$ cat config.mk
export PLATFORM = ihp-sg13g2
export DESIGN_NAME = button_conditioner
export DESIGN_NICKNAME = d
export VERILOG_FILES = /design/src/rtl/button_pkg.sv /design/src/rtl/debounce_channel.sv /design/src/rtl/button_conditioner.sv
export SDC_FILE = /design/constraint.sdc
export NUM_CORES = 1
export LEC_CHECK = 0
export BUFFER_PORTS_ARGS = -buffer_cell sg13g2_buf_2
export CAP_MARGIN = 40
export CORE_MARGIN = 20
export CORE_UTILIZATION = 45
export DETAILED_ROUTE_END_ITERATION = 10
export HOLD_SLACK_MARGIN = 0.15
export PLACE_DENSITY = 0.61
export SYNTH_ARGS = -nofsm -noshare
export SYNTH_HDL_FRONTEND = slang
export SYNTH_HIERARCHICAL = 1
export SYNTH_SLANG_ARGS = --single-unit
$ cat constraint.sdc
create_clock -name clk -period 1.2 [get_ports clk]
set_input_delay 0.06 -clock clk [delete_from_list [all_inputs] [get_ports clk]]
set_output_delay 0.06 -clock clk [all_outputs]
set_load 0.01 [all_outputs]
$ cat src/rtl/button_pkg.sv
// Shared constants and helpers for the push-button conditioning front end.
// The optional long-press feature is enabled by BUTTON_COND_LONG_PRESS_EN.
package button_pkg;

  localparam int BTN_STABLE_DEFAULT = 600000;   // 50 ms at 12 MHz
  localparam int BTN_LONG_DEFAULT   = 12000000; // 1 s at 12 MHz

  // Bits needed to hold any value in 0..n.
  function automatic int cnt_width(input int n);
    return $clog2(n + 1);
  endfunction

endpackage

$ cat src/rtl/debounce_channel.sv
// One button channel: 2-flop synchroniser, stability-counter filter,
// registered level/press/release outputs and, when BUTTON_COND_LONG_PRESS_EN
// is defined, a saturating hold counter that fires a single long-press pulse.
// The input is already polarity-normalised (1 = pressed).
module debounce_channel
  import button_pkg::*;
#(
  parameter int STABLE_CYCLES = BTN_STABLE_DEFAULT
`ifdef BUTTON_COND_LONG_PRESS_EN
  ,
  parameter int LONG_CYCLES   = BTN_LONG_DEFAULT
`endif
) (
  input  logic clk,
  input  logic rst_n,
  input  logic btn_in,
  output logic level_o,
  output logic press_o,
  output logic release_o
`ifdef BUTTON_COND_LONG_PRESS_EN
  ,
  output logic long_o
`endif
);

  localparam int            CW       = cnt_width(STABLE_CYCLES);
  localparam logic [CW-1:0] CNT_LAST = CW'(STABLE_CYCLES - 1);

  logic          meta_q,  meta_d;
  logic          sync_q,  sync_d;
  logic [CW-1:0] cnt_q,   cnt_d;
  logic          lvl_q,   lvl_d;
  logic          level_q, level_d;
  logic          press_q, press_d;
  logic          rel_q,   rel_d;

`ifdef BUTTON_COND_LONG_PRESS_EN
  localparam int            HW        = cnt_width(LONG_CYCLES);
  localparam logic [HW-1:0] HOLD_LAST = HW'(LONG_CYCLES - 1);
  // One count past HOLD_LAST so the pulse condition is seen only once per press.
  localparam logic [HW-1:0] HOLD_SAT  = HW'(LONG_CYCLES);

  logic [HW-1:0] hold_q, hold_d;
  logic          long_q, long_d;
`endif

  // Next-state logic: synchroniser shift, stability filter, edge detection.
  always_comb begin
    meta_d  = btn_in;
    sync_d  = meta_q;
    cnt_d   = cnt_q;
    lvl_d   = lvl_q;
    // Any agreement restarts the count; acceptance resets it so it never wraps.
    if (sync_q == lvl_q) begin
      cnt_d = '0;
    end else if (cnt_q == CNT_LAST) begin
      lvl_d = sync_q;
      cnt_d = '0;
    end else begin
      cnt_d = cnt_q + 1'b1;
    end
    // Outputs are a registered copy of lvl, so pulses line up with the level.
    level_d = lvl_q;
    press_d = lvl_q & ~level_q;
    rel_d   = ~lvl_q & level_q;
`ifdef BUTTON_COND_LONG_PRESS_EN
    hold_d  = hold_q;
    if (!level_q) begin
      hold_d = '0;
    end else if (hold_q != HOLD_SAT) begin
      hold_d = hold_q + 1'b1;
    end
    long_d  = level_q && (hold_q == HOLD_LAST);
`endif
  end

  // State registers; the synchroniser resets to not-pressed (0).
  always_ff @(posedge clk or negedge rst_n) begin
    if (!rst_n) begin
      meta_q  <= 1'b0;
      sync_q  <= 1'b0;
      cnt_q   <= '0;
      lvl_q   <= 1'b0;
      level_q <= 1'b0;
      press_q <= 1'b0;
      rel_q   <= 1'b0;
`ifdef BUTTON_COND_LONG_PRESS_EN
      hold_q  <= '0;
      long_q  <= 1'b0;
`endif
    end else begin
      meta_q  <= meta_d;
      sync_q  <= sync_d;
      cnt_q   <= cnt_d;
      lvl_q   <= lvl_d;
      level_q <= level_d;
      press_q <= press_d;
      rel_q   <= rel_d;
`ifdef BUTTON_COND_LONG_PRESS_EN
      hold_q  <= hold_d;
      long_q  <= long_d;
`endif
    end
  end

  assign level_o   = level_q;
  assign press_o   = press_q;
  assign release_o = rel_q;
`ifdef BUTTON_COND_LONG_PRESS_EN
  assign long_o    = long_q;
`endif

endmodule

$ cat src/rtl/button_conditioner.sv
// Push-button front end: normalises pin polarity to pressed = 1 and runs one
// independent debounce_channel per button. Defining BUTTON_COND_LONG_PRESS_EN
// adds the btn_long output and the per-channel hold counters.
module button_conditioner
  import button_pkg::*;
#(
  parameter int NUM_BTN       = 2,
  parameter int STABLE_CYCLES = BTN_STABLE_DEFAULT,
  parameter int ACTIVE_LOW    = 1,
  parameter int LONG_CYCLES   = BTN_LONG_DEFAULT
) (
  input  logic               clk,
  input  logic               rst_n,
  input  logic [NUM_BTN-1:0] btn_raw,
  output logic [NUM_BTN-1:0] btn_level,
  output logic [NUM_BTN-1:0] btn_press,
  output logic [NUM_BTN-1:0] btn_release
`ifdef BUTTON_COND_LONG_PRESS_EN
  ,
  output logic [NUM_BTN-1:0] btn_long
`endif
);

  // Reject counter lengths that would make the filter meaningless.
  if (STABLE_CYCLES < 1 || LONG_CYCLES < 1) begin : g_param_check
    $error("button_conditioner: STABLE_CYCLES and LONG_CYCLES must be >= 1");
  end

  for (genvar i = 0; i < NUM_BTN; i++) begin : g_chan
    logic pin_pressed;

    assign pin_pressed = (ACTIVE_LOW != 0) ? ~btn_raw[i] : btn_raw[i];

    debounce_channel #(
      .STABLE_CYCLES (STABLE_CYCLES)
`ifdef BUTTON_COND_LONG_PRESS_EN
      ,
      .LONG_CYCLES   (LONG_CYCLES)
`endif
    ) u_chan (
      .clk       (clk),
      .rst_n     (rst_n),
      .btn_in    (pin_pressed),
      .level_o   (btn_level[i]),
      .press_o   (btn_press[i]),
      .release_o (btn_release[i])
`ifdef BUTTON_COND_LONG_PRESS_EN
      ,
      .long_o    (btn_long[i])
`endif
    );
  end

endmodule

After elaboration in Yosys (flattened, before gate mapping):

Index checks and enable logic that the tools add are counted.

* $add $sub $neg: 2
* eq/ne operators: 4
* multiplexer cells: 4
* bitwise operators: 12
* reductions and logical operators: 2

Operator list (number)
* $mux W20: 4
* $add A20 B1 Y20 const B: 2
* $eq A20 B20 Y1 const B: 2
* $not A1 Y1: 8
* $and A1 B1 Y1: 4
* $reduce_and A2 Y1: 2
* $eq A1 B1 Y1: 2

* bits in registers: 52
* input port bits: 4
* output and inout bits: 6
* word-level logic and storage cells: 38

Logic depth before layout (Yosys ltp):

Gate-level depths: netlist of run 1.

* word-level depth: 3
* depth in mapped cells: 5
* gate-level depth less buffers: 4

Cells and area by module:

The synthesis of run 1 kept the hierarchy.

By module, submodules not included
* debounce_channel: times used 2, cells an instance 118, area an instance 2190.0 um^2, sequential area each 1273.7 um^2
* button_conditioner: times used 1, cells an instance 2, area an instance 14.5 um^2, sequential area each 0.0 um^2

Least setup slack after synthesis of run 1:

OpenSTA, ideal clock, no wires.

* path kind: flip-flop to flip-flop
* start point: register g_chan[0].u_chan.cnt_q[0]
* end point: register g_chan[0].u_chan.cnt_q[19]
* setup time: 0.138 ns
* arrival: 0.977 ns
* data required time: 1.062 ns
* slack: 0.085 ns
* cell stages (with the launch flop): 6
* buffers on the path: 1
* clock period less this slack: 1.115 ns
* cell sequence: dfrbpq_1 nand4_1 buf_2 or4_1 or3_1 a221oi_1

* cells in the longest elaborated chain, start to end: 3
* elaborated cells on any way between the ends: 4
* those cells by class: add/sub: 1; eq/ne: 1; mux: 2

RTL lines
* start: declaration: RTL line debounce_channel.sv:31 `logic [CW-1:0] cnt_q, cnt_d;`
* start signal: assignment: RTL line debounce_channel.sv:94 `cnt_q <= cnt_d;`
* $add A20 B1 Y20 / $eq A20 B20 Y1 (equally long branches): RTL line debounce_channel.sv:60, debounce_channel.sv:56
* $mux W20 (*): RTL line debounce_channel.sv:56 `end else if (cnt_q == CNT_LAST) begin`
* $mux W20 (*): RTL line debounce_channel.sv:54 `if (sync_q == lvl_q) begin`
* via g_chan[0].u_chan.cnt_d[19]: RTL line debounce_channel.sv:31

Mark *: on every way through the listed nets, which the timed path passes. The rest lies on a longest branch.
A chain may end at the register's enable or synchronous reset.

Worst setup path in the final report of run 1:

* start point: register g_chan[1].u_chan.cnt_q[4]
* end point: register g_chan[1].u_chan.cnt_q[19]

* cells in the longest elaborated chain, start to end: 3
* elaborated cells on any way between the ends: 4
* those cells by class: add/sub: 1; eq/ne: 1; mux: 2

RTL lines (RTL line)
* start: declaration: debounce_channel.sv:31
* start signal: assignment: debounce_channel.sv:94
* $add A20 B1 Y20 / $eq A20 B20 Y1 (equally long branches): debounce_channel.sv:60, debounce_channel.sv:56
* $mux W20 (*): debounce_channel.sv:56
* $mux W20 (*): debounce_channel.sv:54
* via g_chan[1].u_chan.cnt_d[19]: debounce_channel.sv:31

Marked as above.

==> key figures, run 1 <==
Outcome
  – Outcome: complete, no violations

Worst setup path
  – Slowest library cell on the worst path: or4_1
  – Worst Path Arrival: 1.23 ns
  – Worst Path Buf+Inv: 0
  – Largest stage delay on the critical path: 0.27 ns
  – CP endpoint kind: flip-flop
  – CP Data Required Time: 1.29 ns
  – Crit path max-delay family: simple AND/OR/NAND/NOR gates
  – CP max FO: 5
  – Reg2reg setup slack: 0.06 ns
  – Startpoint Class: flip-flop
  – Critical path class: reg2reg
  – Cells along the critical path: nand4_1 -> or4_1 -> or3_1 -> a221oi_1

Global routing
  – Largest net degree at the start of global routing: 9
  – Global route overflow: 0
  – Gr usage total: 4.70%
  – Initial antenna violation count: 0
  – Vias in the first global route: 1864
  – Wire length of the first global-routing pass: between 10000 and 15000 um

Yosys
  – Sequential area share after synthesis: between 50 and 60%
  – Seq cells post-synth: 52
  – Area leader, netlist: dfrbpq_1
  – Synth top cells by count: dfrbpq_1 (52), nor2_1 (26), xnor2_1 (26), nor3_1 (24)
  – Mapped Cells: 238
  – Synth top area cells: dfrbpq_1 (58%), xnor2_1 (8.6%), nor3_1 (5.0%)
  – Net Count, Synth: between 200 and 250
  – Mapped Area: 0.00439 mm2
  – Top-count cell post-synth: dfrbpq_1
  – Synth unique cells: 25
  – Synth Flop Type: dfrbpq_1
  – Post-synth top area share: 58.0%
  – Post-Syn Area per Cell: between 15 and 20 um2
  – Yosys warns: 5

CTS
  – Cts bufs inserted: 9
  – CTS root buf: buf_4
  – Clock latency on the worst-skew pair: 0.23 ns
  – Maximum level of the CTS H-tree: 3
  – Sink Count: 52
  – Max Root-Sink Buffers: 2
  – Clk pin slew, worst setup/hold paths: around 0.05 ns
  – CTS tree: built

Finish
  – Final Cell Area: between 0.004 and 0.005 mm2
  – Ratio of cells with drive above 1 in the final layout: 12.9%
  – # fillers: 505
  – Antenna cells: 0
  – Area Growth Syn to Fin: 13.4%
  – Nets: 297

STA
  – Worst-margin pin slew: 0.232 ns
  – Tcrit/Tclk final: 94.7%
  – Final-report hold violation count: 0
  – Fin. max-slew vios: 0
  – Max-fanout violation count: 0
  – Fin crit period: 1.14 ns
  – Fmax: 880 MHz
  – Clk_skew: 0.00409 ns
  – Max-slew headroom: 90.8%
  – Final setup violation count: 0
  – PnR worst setup slack: 0.0631 ns

Placed design
  – RePlAce Congestion: about 0.47
  – Place WS: 0.00936 ns
  – HPWL after DPL: between 4000 and 5000 um
  – Area post-placement: 0.00467 mm2
  – IO buf count: 9

Routing
  – Post-DR vias/cell: 6.07
  – Residual DRC: 0
  – Vias: between 1500 and 2000
  – DR iter-0 viols: 105
  – Metal3 WL post-DR: approximately 3000 um
  – DRT Wirelength: ~6300 um
  – Avg WL per Cell: between 20 and 25 um
  – WL Metal4: slightly below 90 um
  – Metal2 Routed Length: 3250 um
  – Drt pass-1 iters: 4
  – Number of routed nets with antenna violations: 0

Pwr
  – Switching Share: between 10% and 20%
  – Sequential share of power: 76.5%
  – Gate power share: 2.6%
  – Internal power: 2670 uW
  – Clock Power Share: 20.9%
  – Maximum VDD drop: around 0.0038 V
  – Lkg Pwr: 0.291 uW
  – Total power: roughly 3100 uW
  – Power per cell area: 621 mW/mm2
  – Switching power: 420 uW

Floorplanning
  – FP Rows: 25
  – DIE WIDTH: 139 um
  – Die height: 139 um
  – Core Box Area: 0.00930 mm2
  – N_taps: 0
  – Initial Utilization: 47.3%
  – Boundary Pins: 10
  – Die area: 0.0193 mm2

Hold path
  – Hold Path Class: reg2reg

Run
  – Max-Cap Viols: 0
==> metrics by stage <==
stage	TNS, ns	cells	hold slack, ns	utilization (%)
final	0	295	0.197	53.6
after global routing	-0.167	295	0.202	53.6
after CTS	0	287	0.198	52.5
after detailed placement	0	271	0.170	50.2
after global placement	0	271	0.171	50.2
after floorplan	0	238	0.108	-
==> layout make-up <==
cell class | instances | area, um2 | area share (%)
clock buffers | 9 | 131 | 2.62
inverters | 16 | 90.7 | 1.82
repair buffers | 54 | 468 | 9.40
multi-input cells | 160 | 1710 | 34.4
clock inverters | 4 | 21.8 | 0.437
flip-flops and latches | 52 | 2560 | 51.3
==> path summary, 6_finish.rpt <==
path | startpoint | endpoint | cells past startpoint
setup / recovery | g_chan[1].u_chan/cnt_q[4]$_DFF_PN0_ | g_chan[1].u_chan/cnt_q[19]$_DFF_PN0_ | 4
hold / removal | g_chan[1].u_chan/meta_q$_DFF_PN0_ | g_chan[1].u_chan/sync_q$_DFF_PN0_ | 0
setup reg to reg | g_chan[1].u_chan/cnt_q[4]$_DFF_PN0_ | g_chan[1].u_chan/cnt_q[19]$_DFF_PN0_ | 4
hold reg to reg | g_chan[1].u_chan/meta_q$_DFF_PN0_ | g_chan[1].u_chan/sync_q$_DFF_PN0_ | 0
max in group asynchronous | rst_n | g_chan[0].u_chan/cnt_q[0]$_DFF_PN0_ | 4
min in group asynchronous | rst_n | g_chan[1].u_chan/cnt_q[14]$_DFF_PN0_ | 2
==> layout by cell type (no fill, tap or decap), types with 6 or more instances in the layout <==
cell	synthesis	final
dfrbpq_1	52	46
buf_1	8	35
nor2_1	26	26
xnor2_1	26	26
nor3_1	24	24
inv_1	14	18
buf_2	2	14
nor4_1	14	11
buf_4	0	10
nand4_1	10	10
nand2_1	10	10
nand3_1	10	10
o21ai_1	6	6
xor2_1	6	6
dfrbpq_2	0	6
==> state kept, by name, indices dropped and copies added, names as in the netlist <==
register / cells
g_chan.u_chan/cnt_q: 40
g_chan.u_chan/level_d: 2
g_chan.u_chan/level_o: 2
g_chan.u_chan/meta_q: 2
g_chan.u_chan/press_o: 2
g_chan.u_chan/release_o: 2
g_chan.u_chan/sync_q: 2
==> routing by layer <==
layer | track usage, % | share of wire [%]
Metal5 | 0 | 0
Metal3 | 7.87 | 47
Metal4 | 0 | 1.4
Metal2 | 11.4 | 52
==> what timing repair did <==
| action | 4_1_cts | 5_1_grt |
|---|---|---|
| hold buffers | 3 | 0 |
| gates cloned | 0 | 0 |
| pin swaps | 0 | 7 |
| hold endpoints to repair | 5 | 0 |
| gates resized for setup | 1 | 10 |
| setup buffers | 0 | 8 |
| setup endpoints to repair | 1 | 14 |
==> power groups by stage <==
stage | sequential [uW] | clock (uW) | combinational, uW
5_1_grt | 2360 | 731 | 89.5
4_1_cts | 2360 | 674 | 80.8
6_report | 2370 | 647 | 79.1
3_5_place_dp | 2400 | 0 | 74.4
2_1_floorplan | 2400 | 0 | 25.4
3_3_place_gp | 2400 | 0 | 74.0
==> cell families (layout without fill, tap and decap cells) <==
family,count (synthesis),after routing,share of synthesized area [%]
multiplexers,2,2,0.826
AO/OA/AOI/OAI,12,12,2.73
XOR/XNOR,32,32,10.6
flip-flops,52,52,58.0
AND/OR/NAND/NOR,114,114,24.1
buffers and inverters,26,83,3.80
Power figures use the tool's default switching activity.
==> run 2: changes to the inputs <==
--- a/config.mk
+++ b/config.mk
@@ -7,7 +7,6 @@
 export LEC_CHECK = 0
 export BUFFER_PORTS_ARGS = -buffer_cell sg13g2_buf_2
 export CAP_MARGIN = 40
-export CORE_MARGIN = 20
 export CORE_UTILIZATION = 45
 export DETAILED_ROUTE_END_ITERATION = 10
 export HOLD_SLACK_MARGIN = 0.15
==> run 2 against run 1 <==
Via count fell by 0.50%. Combinational power fell by 4.8%. Flip-flop and latch count did not move. Global-route usage rose by 0.41 points. Non-clock buffer count fell by 1. Register-to-register slack barely moved. Critical path depth rose by 2. First-iteration DRC count fell by 25%. Clock power barely moved. Critical endpoint is now g_chan[1].u_chan/cnt_q[13]$_DFF_PN0_. Largest cell class unchanged. Highest routed layer unchanged.
==> key figures, run 2 (same netlist as run 1, synthesis figures left out) <==
Outcome
  – Outcome: complete, no violations

Hold path
  – Hold Path Class: reg2reg
  – Hold path start: g_chan[0].u_chan/meta_q$_DFF_PN0_
  – Hold EP: g_chan[0].u_chan/sync_q$_DFF_PN0_
  – Min-Delay Path Depth: 0

Floorplanning
  – Die height: between 100 and 150 um
  – DIE WIDTH: between 100 and 150 um
  – Die area: 0.0179 mm2
  – Initial Utilization: a little under half
  – Boundary Pins: 10
  – N_taps: 0
  – FP Rows: 25
  – Core Box Area: 0.00930 mm2

Pwr
  – Power per cell area: 620 mW/mm2
  – Maximum VDD drop: 0.00433 V
  – Lkg Pwr: 0.287 uW

CTS
  – CTS root buf: buf_4
  – Cts bufs inserted: 9
  – Max Root-Sink Buffers: 2
  – Clock latency on the worst-skew pair: 0.23 ns
  – Clk pin slew, worst setup/hold paths: about 0.05 ns
  – CTS tree: built
  – Maximum level of the CTS H-tree: 3
  – Sink Count: 52

STA
  – Fin crit period: 1.13 ns
  – Worst-margin pin slew: 0.219 ns
  – Fin. max-slew vios: 0
  – Clk_skew: about 0.0036 ns
  – Final-report hold violation count: 0
  – Hold Slack: approximately 0.21 ns
  – Max-slew headroom: 91.3%
  – Final setup violation count: 0
  – RSZ-0062 raised after global routing: true
  – Tcrit/Tclk final: around 94%
  – Fmax: 885 MHz
  – Max-fanout violation count: 0

Worst setup path
  – CP max FO: 8
  – CP endpoint kind: flip-flop
  – Worst Path Arrival: about 1.2 ns
  – CP Data Required Time: about 1.3 ns
  – Reg2reg setup slack: ~0.07 ns
  – Startpoint Class: flip-flop
  – R2R Path End: g_chan[1].u_chan/cnt_q[13]$_DFF_PN0_
  – Critical path class: reg2reg
  – Reg-to-reg startpoint: g_chan[1].u_chan/cnt_q[3]$_DFF_PN0_
  – Worst Reg2Reg Path Length in Cells: 6

Run
  – Max-Cap Viols: 0

Finish
  – Commonest non-fill, non-tap cells in the layout: dfrbpq_1 (51), buf_1 (30), nor2_1 (26), xnor2_1 (26), nor3_1 (23)
  – Final core utilization: 53.7%
  – Area Growth Syn to Fin: 13.5%
  – Antenna cells: 0
  – Multi-input logic area: 0.00174 mm2
  – Non-filler instance count after layout: ~300
  – Nets: 296
  – Most flops, register: g_chan.u_chan/cnt_q
  – Ratio of cells with drive above 1 in the final layout: 13.9%
  – Number of flip-flops under the largest register name: 40
  – Commonest non-fill, non-tap cell in the layout: dfrbpq_1
  – Sequential cell area: between 0.002 and 0.003 mm2
  – # fillers: 516

Global routing
  – Global route overflow: 0
  – Initial antenna violation count: 0
  – Vias in the first global route: 1850
  – Largest net degree at the start of global routing: 9
  – Wire length of the first global-routing pass: 10400 um
  – Gr usage total: 5.11%

Routing
  – Vias: roughly 1800
  – Post-DR vias/cell: 6.06
  – Number of routed nets with antenna violations: 0
  – DR iter-0 viols: 79
  – Residual DRC: 0
  – Avg WL per Cell: around 21 um
  – DRT Wirelength: between 6000 and 7000 um
  – Drt pass-1 iters: 5

Placed design
  – HPWL after DPL: 4580 um
  – Post-Place Cells: around 280
  – IO buf count: 9
  – RePlAce Congestion: 0.446
## run 2: worst max path at each step
| stage | start | slack [ns] | cells after the start | end |
|---|---|---|---|---|
| after floorplan | g_chan[0].u_chan/cnt_q[0]$_DFF_PN0_ | 0.09 | 5 | g_chan[0].u_chan/cnt_q[19]$_DFF_PN0_ |
| after global placement | g_chan[1].u_chan/cnt_q[1]$_DFF_PN0_ | 0.06 | 6 | g_chan[1].u_chan/cnt_q[14]$_DFF_PN0_ |
| after detailed placement | g_chan[1].u_chan/cnt_q[1]$_DFF_PN0_ | 0.02 | 6 | g_chan[1].u_chan/cnt_q[13]$_DFF_PN0_ |
| after CTS | g_chan[1].u_chan/cnt_q[3]$_DFF_PN0_ | 0.01 | 6 | g_chan[1].u_chan/cnt_q[14]$_DFF_PN0_ |
| after global routing | g_chan[1].u_chan/cnt_q[3]$_DFF_PN0_ | -0.02 | 6 | g_chan[1].u_chan/cnt_q[15]$_DFF_PN0_ |
| final | g_chan[1].u_chan/cnt_q[3]$_DFF_PN0_ | 0.07 | 6 | g_chan[1].u_chan/cnt_q[13]$_DFF_PN0_ |
## run 2: layout make-up
class / instances / share of cell area [%]
Sequential cell: 52 / 51.1
Multi-Input combinational cell: 160 / 34.9
Clock inverter: 4 / 0.436
Timing Repair Buffer: 53 / 9.09
Inverter: 16 / 1.82
Clock buffer: 9 / 2.62
## run 2: metrics by stage
stage / power (uW) / setup slack, ns / TNS (ns) / area, um2
detailed placement: 2470 / 0.0151 / 0 / 4680
CTS: 3110 / 0.0106 / 0 / 4900
global placement: 2470 / 0.0579 / 0 / 4680
floorplan: 2420 / 0.0854 / 0 / 4390
finish: 3090 / 0.0699 / 0 / 4990
global route: 3190 / -0.0218 / -0.0742 / 4990
## run 2: power breakdown
| part | internal [uW] | total [uW] | switching [uW] |
|---|---|---|---|
| clock | 286 | 649 | 362 |
| sequential | 2360 | 2370 | 12.3 |
| combinational | 28.4 | 75.3 | 46.9 |
| total | 2670 | 3090 | 421 |
## run 2: layer usage
metal | GRT usage, % | vias to the layer above | wire, um
Metal5 | 0 | - | 0
Metal4 | 0 | 0 | 57
Metal3 | 8.63 | 10 | 2970
Metal2 | 12.2 | 804 | 3250
Metal1 | - | 968 | -
## run 2: worst max-delay path, stage by stage (launching register included)
cell	delay, ns
dfrbpq_1	0.23
nand4_1	0.19
buf_1	0.12
buf_2	0.13
nor4_2	0.16
xnor2_1	0.09
nor3_1	0.09
## run 2: timing repair
| action | in CTS | in global routing |
|---|---|---|
| pin swaps | 1 | 6 |
| endpoints found under the hold margin | 5 | 0 |
| setup endpoints to repair | 1 | 19 |
| setup buffers | 0 | 3 |
| hold buffers | 3 | 0 |
| gates resized for setup | 1 | 12 |
==> run 3: changes to the inputs <==
==> constraint.sdc (replaced) <==
create_clock -name clk -period 1.1 [get_ports clk]
set_input_delay 0.055 -clock clk [delete_from_list [all_inputs] [get_ports clk]]
set_output_delay 0.055 -clock clk [all_outputs]
set_load 0.01 [all_outputs]
==> run 3 against run 2 <==
Sequential power up 8.9%. Core utilization rose by 3.4 points. Largest power group unchanged. Design area increased by 6.3%. Die area unchanged. Power grew 9.3%. Critical path depth is 1 lower. Clock skew increased by 0.0029 ns. Sequential share of layout area decreased by 2.7 points.
==> key figures, run 3 (same netlist as run 1, synthesis figures left out) <==
Outcome
  – Outcome: complete, no violations

Finish
  – Area Growth Syn to Fin: 20.7%
  – Commonest non-fill, non-tap cells in the layout: buf_1 (53), dfrbpq_1 (41), xnor2_1 (26), buf_2 (26), nor2_1 (25)
  – # fillers: 513
  – Commonest non-fill, non-tap cell in the layout: buf_1
  – Antenna cells: 0
  – Ratio of cells with drive above 1 in the final layout: around a fifth
  – Most flops, register: g_chan.u_chan/cnt_q
  – Nets: 327
  – Final Cell Area: 0.00530 mm2
  – Sequential cell area: 0.00257 mm2
  – Final core utilization: 57.0%
  – Multi-input logic area: between 0.0015 and 0.002 mm2
  – Number of flip-flops under the largest register name: 40

Pwr
  – Maximum VDD drop: 0.00544 V
  – Lkg Pwr: 0.269 uW
  – Power per cell area: 637 mW/mm2

Floorplanning
  – Die area: 0.0179 mm2
  – FP Rows: 25
  – N_taps: 0
  – Core Box Area: 0.00930 mm2
  – DIE WIDTH: 134 um
  – Initial Utilization: 47.3%
  – Die height: 134 um
  – Boundary Pins: 10

Global routing
  – GR peak layer: Metal2
  – Grt Metal2 use: 12.8%
  – Vias in the first global route: 1946
  – Grt Metal4 use: 0%
  – Gr usage total: 5.24%
  – Metal3 GRT Util: slightly below 9%
  – Initial antenna violation count: 0
  – Wire length of the first global-routing pass: 10600 um
  – Global route overflow: 0
  – Largest net degree at the start of global routing: 9

Hold path
  – Hold Path Class: reg2reg

Worst setup path
  – Cells along the critical path: buf_1 -> inv_1 -> nor4_1 -> and4_2 -> mux2_1
  – CP Data Required Time: 1.22 ns
  – Largest stage delay on the critical path: 0.28 ns
  – Worst Path Arrival: 1.18 ns
  – Slowest library cell on the worst path: and4_2
  – Startpoint Class: flip-flop
  – CP endpoint kind: flip-flop
  – CP max FO: 4
  – Critical path class: reg2reg

STA
  – Clk_skew: roughly 0.0064 ns
  – Final-report hold violation count: 0
  – Max-fanout violation count: 0
  – Tcrit/Tclk final: 96.7%
  – Worst-margin pin slew: 0.208 ns
  – Fin crit period: between 1 and 1.5 ns
  – Final setup violation count: 0
  – Fin. max-slew vios: 0
  – Fmax: about 940 MHz
  – RSZ-0062 raised after global routing: true
  – Max-slew headroom: 91.7%

Run
  – Max-Cap Viols: 0

Routing
  – Number of routed nets with antenna violations: 0
  – DR iter-0 viols: 114
  – DRT Wirelength: 6470 um
  – WL Metal4: between 90 and 100 um
  – Vias: 1866
  – Avg WL per Cell: around 20 um
  – Residual DRC: 0
  – Post-DR vias/cell: 5.74
  – Drt pass-1 iters: 4
  – Metal3 WL post-DR: slightly below 3000 um
  – Metal2 Routed Length: 3430 um

CTS
  – CTS tree: built
  – Maximum level of the CTS H-tree: 3
  – Max Root-Sink Buffers: 2
  – CTS root buf: buf_4
  – Sink Count: 52
  – Clock latency on the worst-skew pair: 0.23 ns
  – Clk pin slew, worst setup/hold paths: 0.05 ns
  – Cts bufs inserted: 9

Placed design
  – Area post-placement: between 0.004 and 0.005 mm2
  – HPWL after DPL: 4640 um
  – IO buf count: 9
  – RePlAce Congestion: between 0.4 and 0.5
-- run 3: routing by layer --
layer	vias up	part of all wire (%)
Metal4	0	1.5
Metal5	-	0
Metal1	1032	-
Metal2	816	53
Metal3	18	46
-- run 3: repair_timing --
action                                  4_1_cts  5_1_grt
pin swaps                                     2       21
hold buffers                                  3        0
resized for setup                             1       31
endpoints found under the hold margin         5        0
endpoints found under the setup margin        3       24
setup buffers                                 2       13
-- run 3: path summary, 6_finish.rpt --
kind,start,endpoint,slack (ns),cells after the start
worst max register to register,g_chan[1].u_chan/cnt_q[7]$_DFF_PN0_,g_chan[1].u_chan/level_d$_DFFE_PN0P_,0.04,5
min in group asynchronous,rst_n,g_chan[0].u_chan/cnt_q[17]$_DFF_PN0_,0.41,2
worst min register to register,g_chan[0].u_chan/meta_q$_DFF_PN0_,g_chan[0].u_chan/sync_q$_DFF_PN0_,0.20,0
max in group asynchronous,rst_n,g_chan[0].u_chan/cnt_q[10]$_DFF_PN0_,0.32,4
worst min-delay path,g_chan[0].u_chan/meta_q$_DFF_PN0_,g_chan[0].u_chan/sync_q$_DFF_PN0_,0.20,0
worst max-delay path,g_chan[1].u_chan/cnt_q[7]$_DFF_PN0_,g_chan[1].u_chan/level_d$_DFFE_PN0P_,0.04,5
-- run 3: area by class of cell --
type	count	area share, %
multi-input cells	160	33.7
inverters	16	1.71
repair buffers	84	13.3
clock buffers	9	2.46
flip-flops and latches	52	48.4
clock inverters	4	0.411
-- run 3: report_power, final --
| group | switching (uW) | internal [uW] | total [uW] |
|---|---|---|---|
| logic | 57.0 | 36.9 | 93.9 |
| clock network | 390 | 312 | 703 |
| registers | 8.75 | 2570 | 2580 |
| total | 456 | 2920 | 3380 |
-- run 3: worst max-delay path: cells and delay by family, from the launching register on --
| family | cells | cell delay, ns |
|---|---|---|
| buffers and inverters | 2 | 0.13 |
| flip-flops | 1 | 0.19 |
| multiplexers | 1 | 0.17 |
| AND/OR/NAND/NOR | 2 | 0.47 |
-- run 3: stage by stage --
stage / setup slack, ns / setup TNS, ns / std cells / hold WS, ns / total power [uW]
after floorplan: 0.00495 / 0 / 238 / 0.103 / 2650
after global placement: 0.0159 / 0 / 294 / 0.165 / 2700
after detailed placement: -0.0244 / -0.0244 / 294 / 0.166 / 2700
after CTS: 0.00696 / 0 / 312 / 0.198 / 3400
after global routing: -0.0312 / -0.176 / 325 / 0.207 / 3480
final: 0.0366 / 0 / 325 / 0.199 / 3380
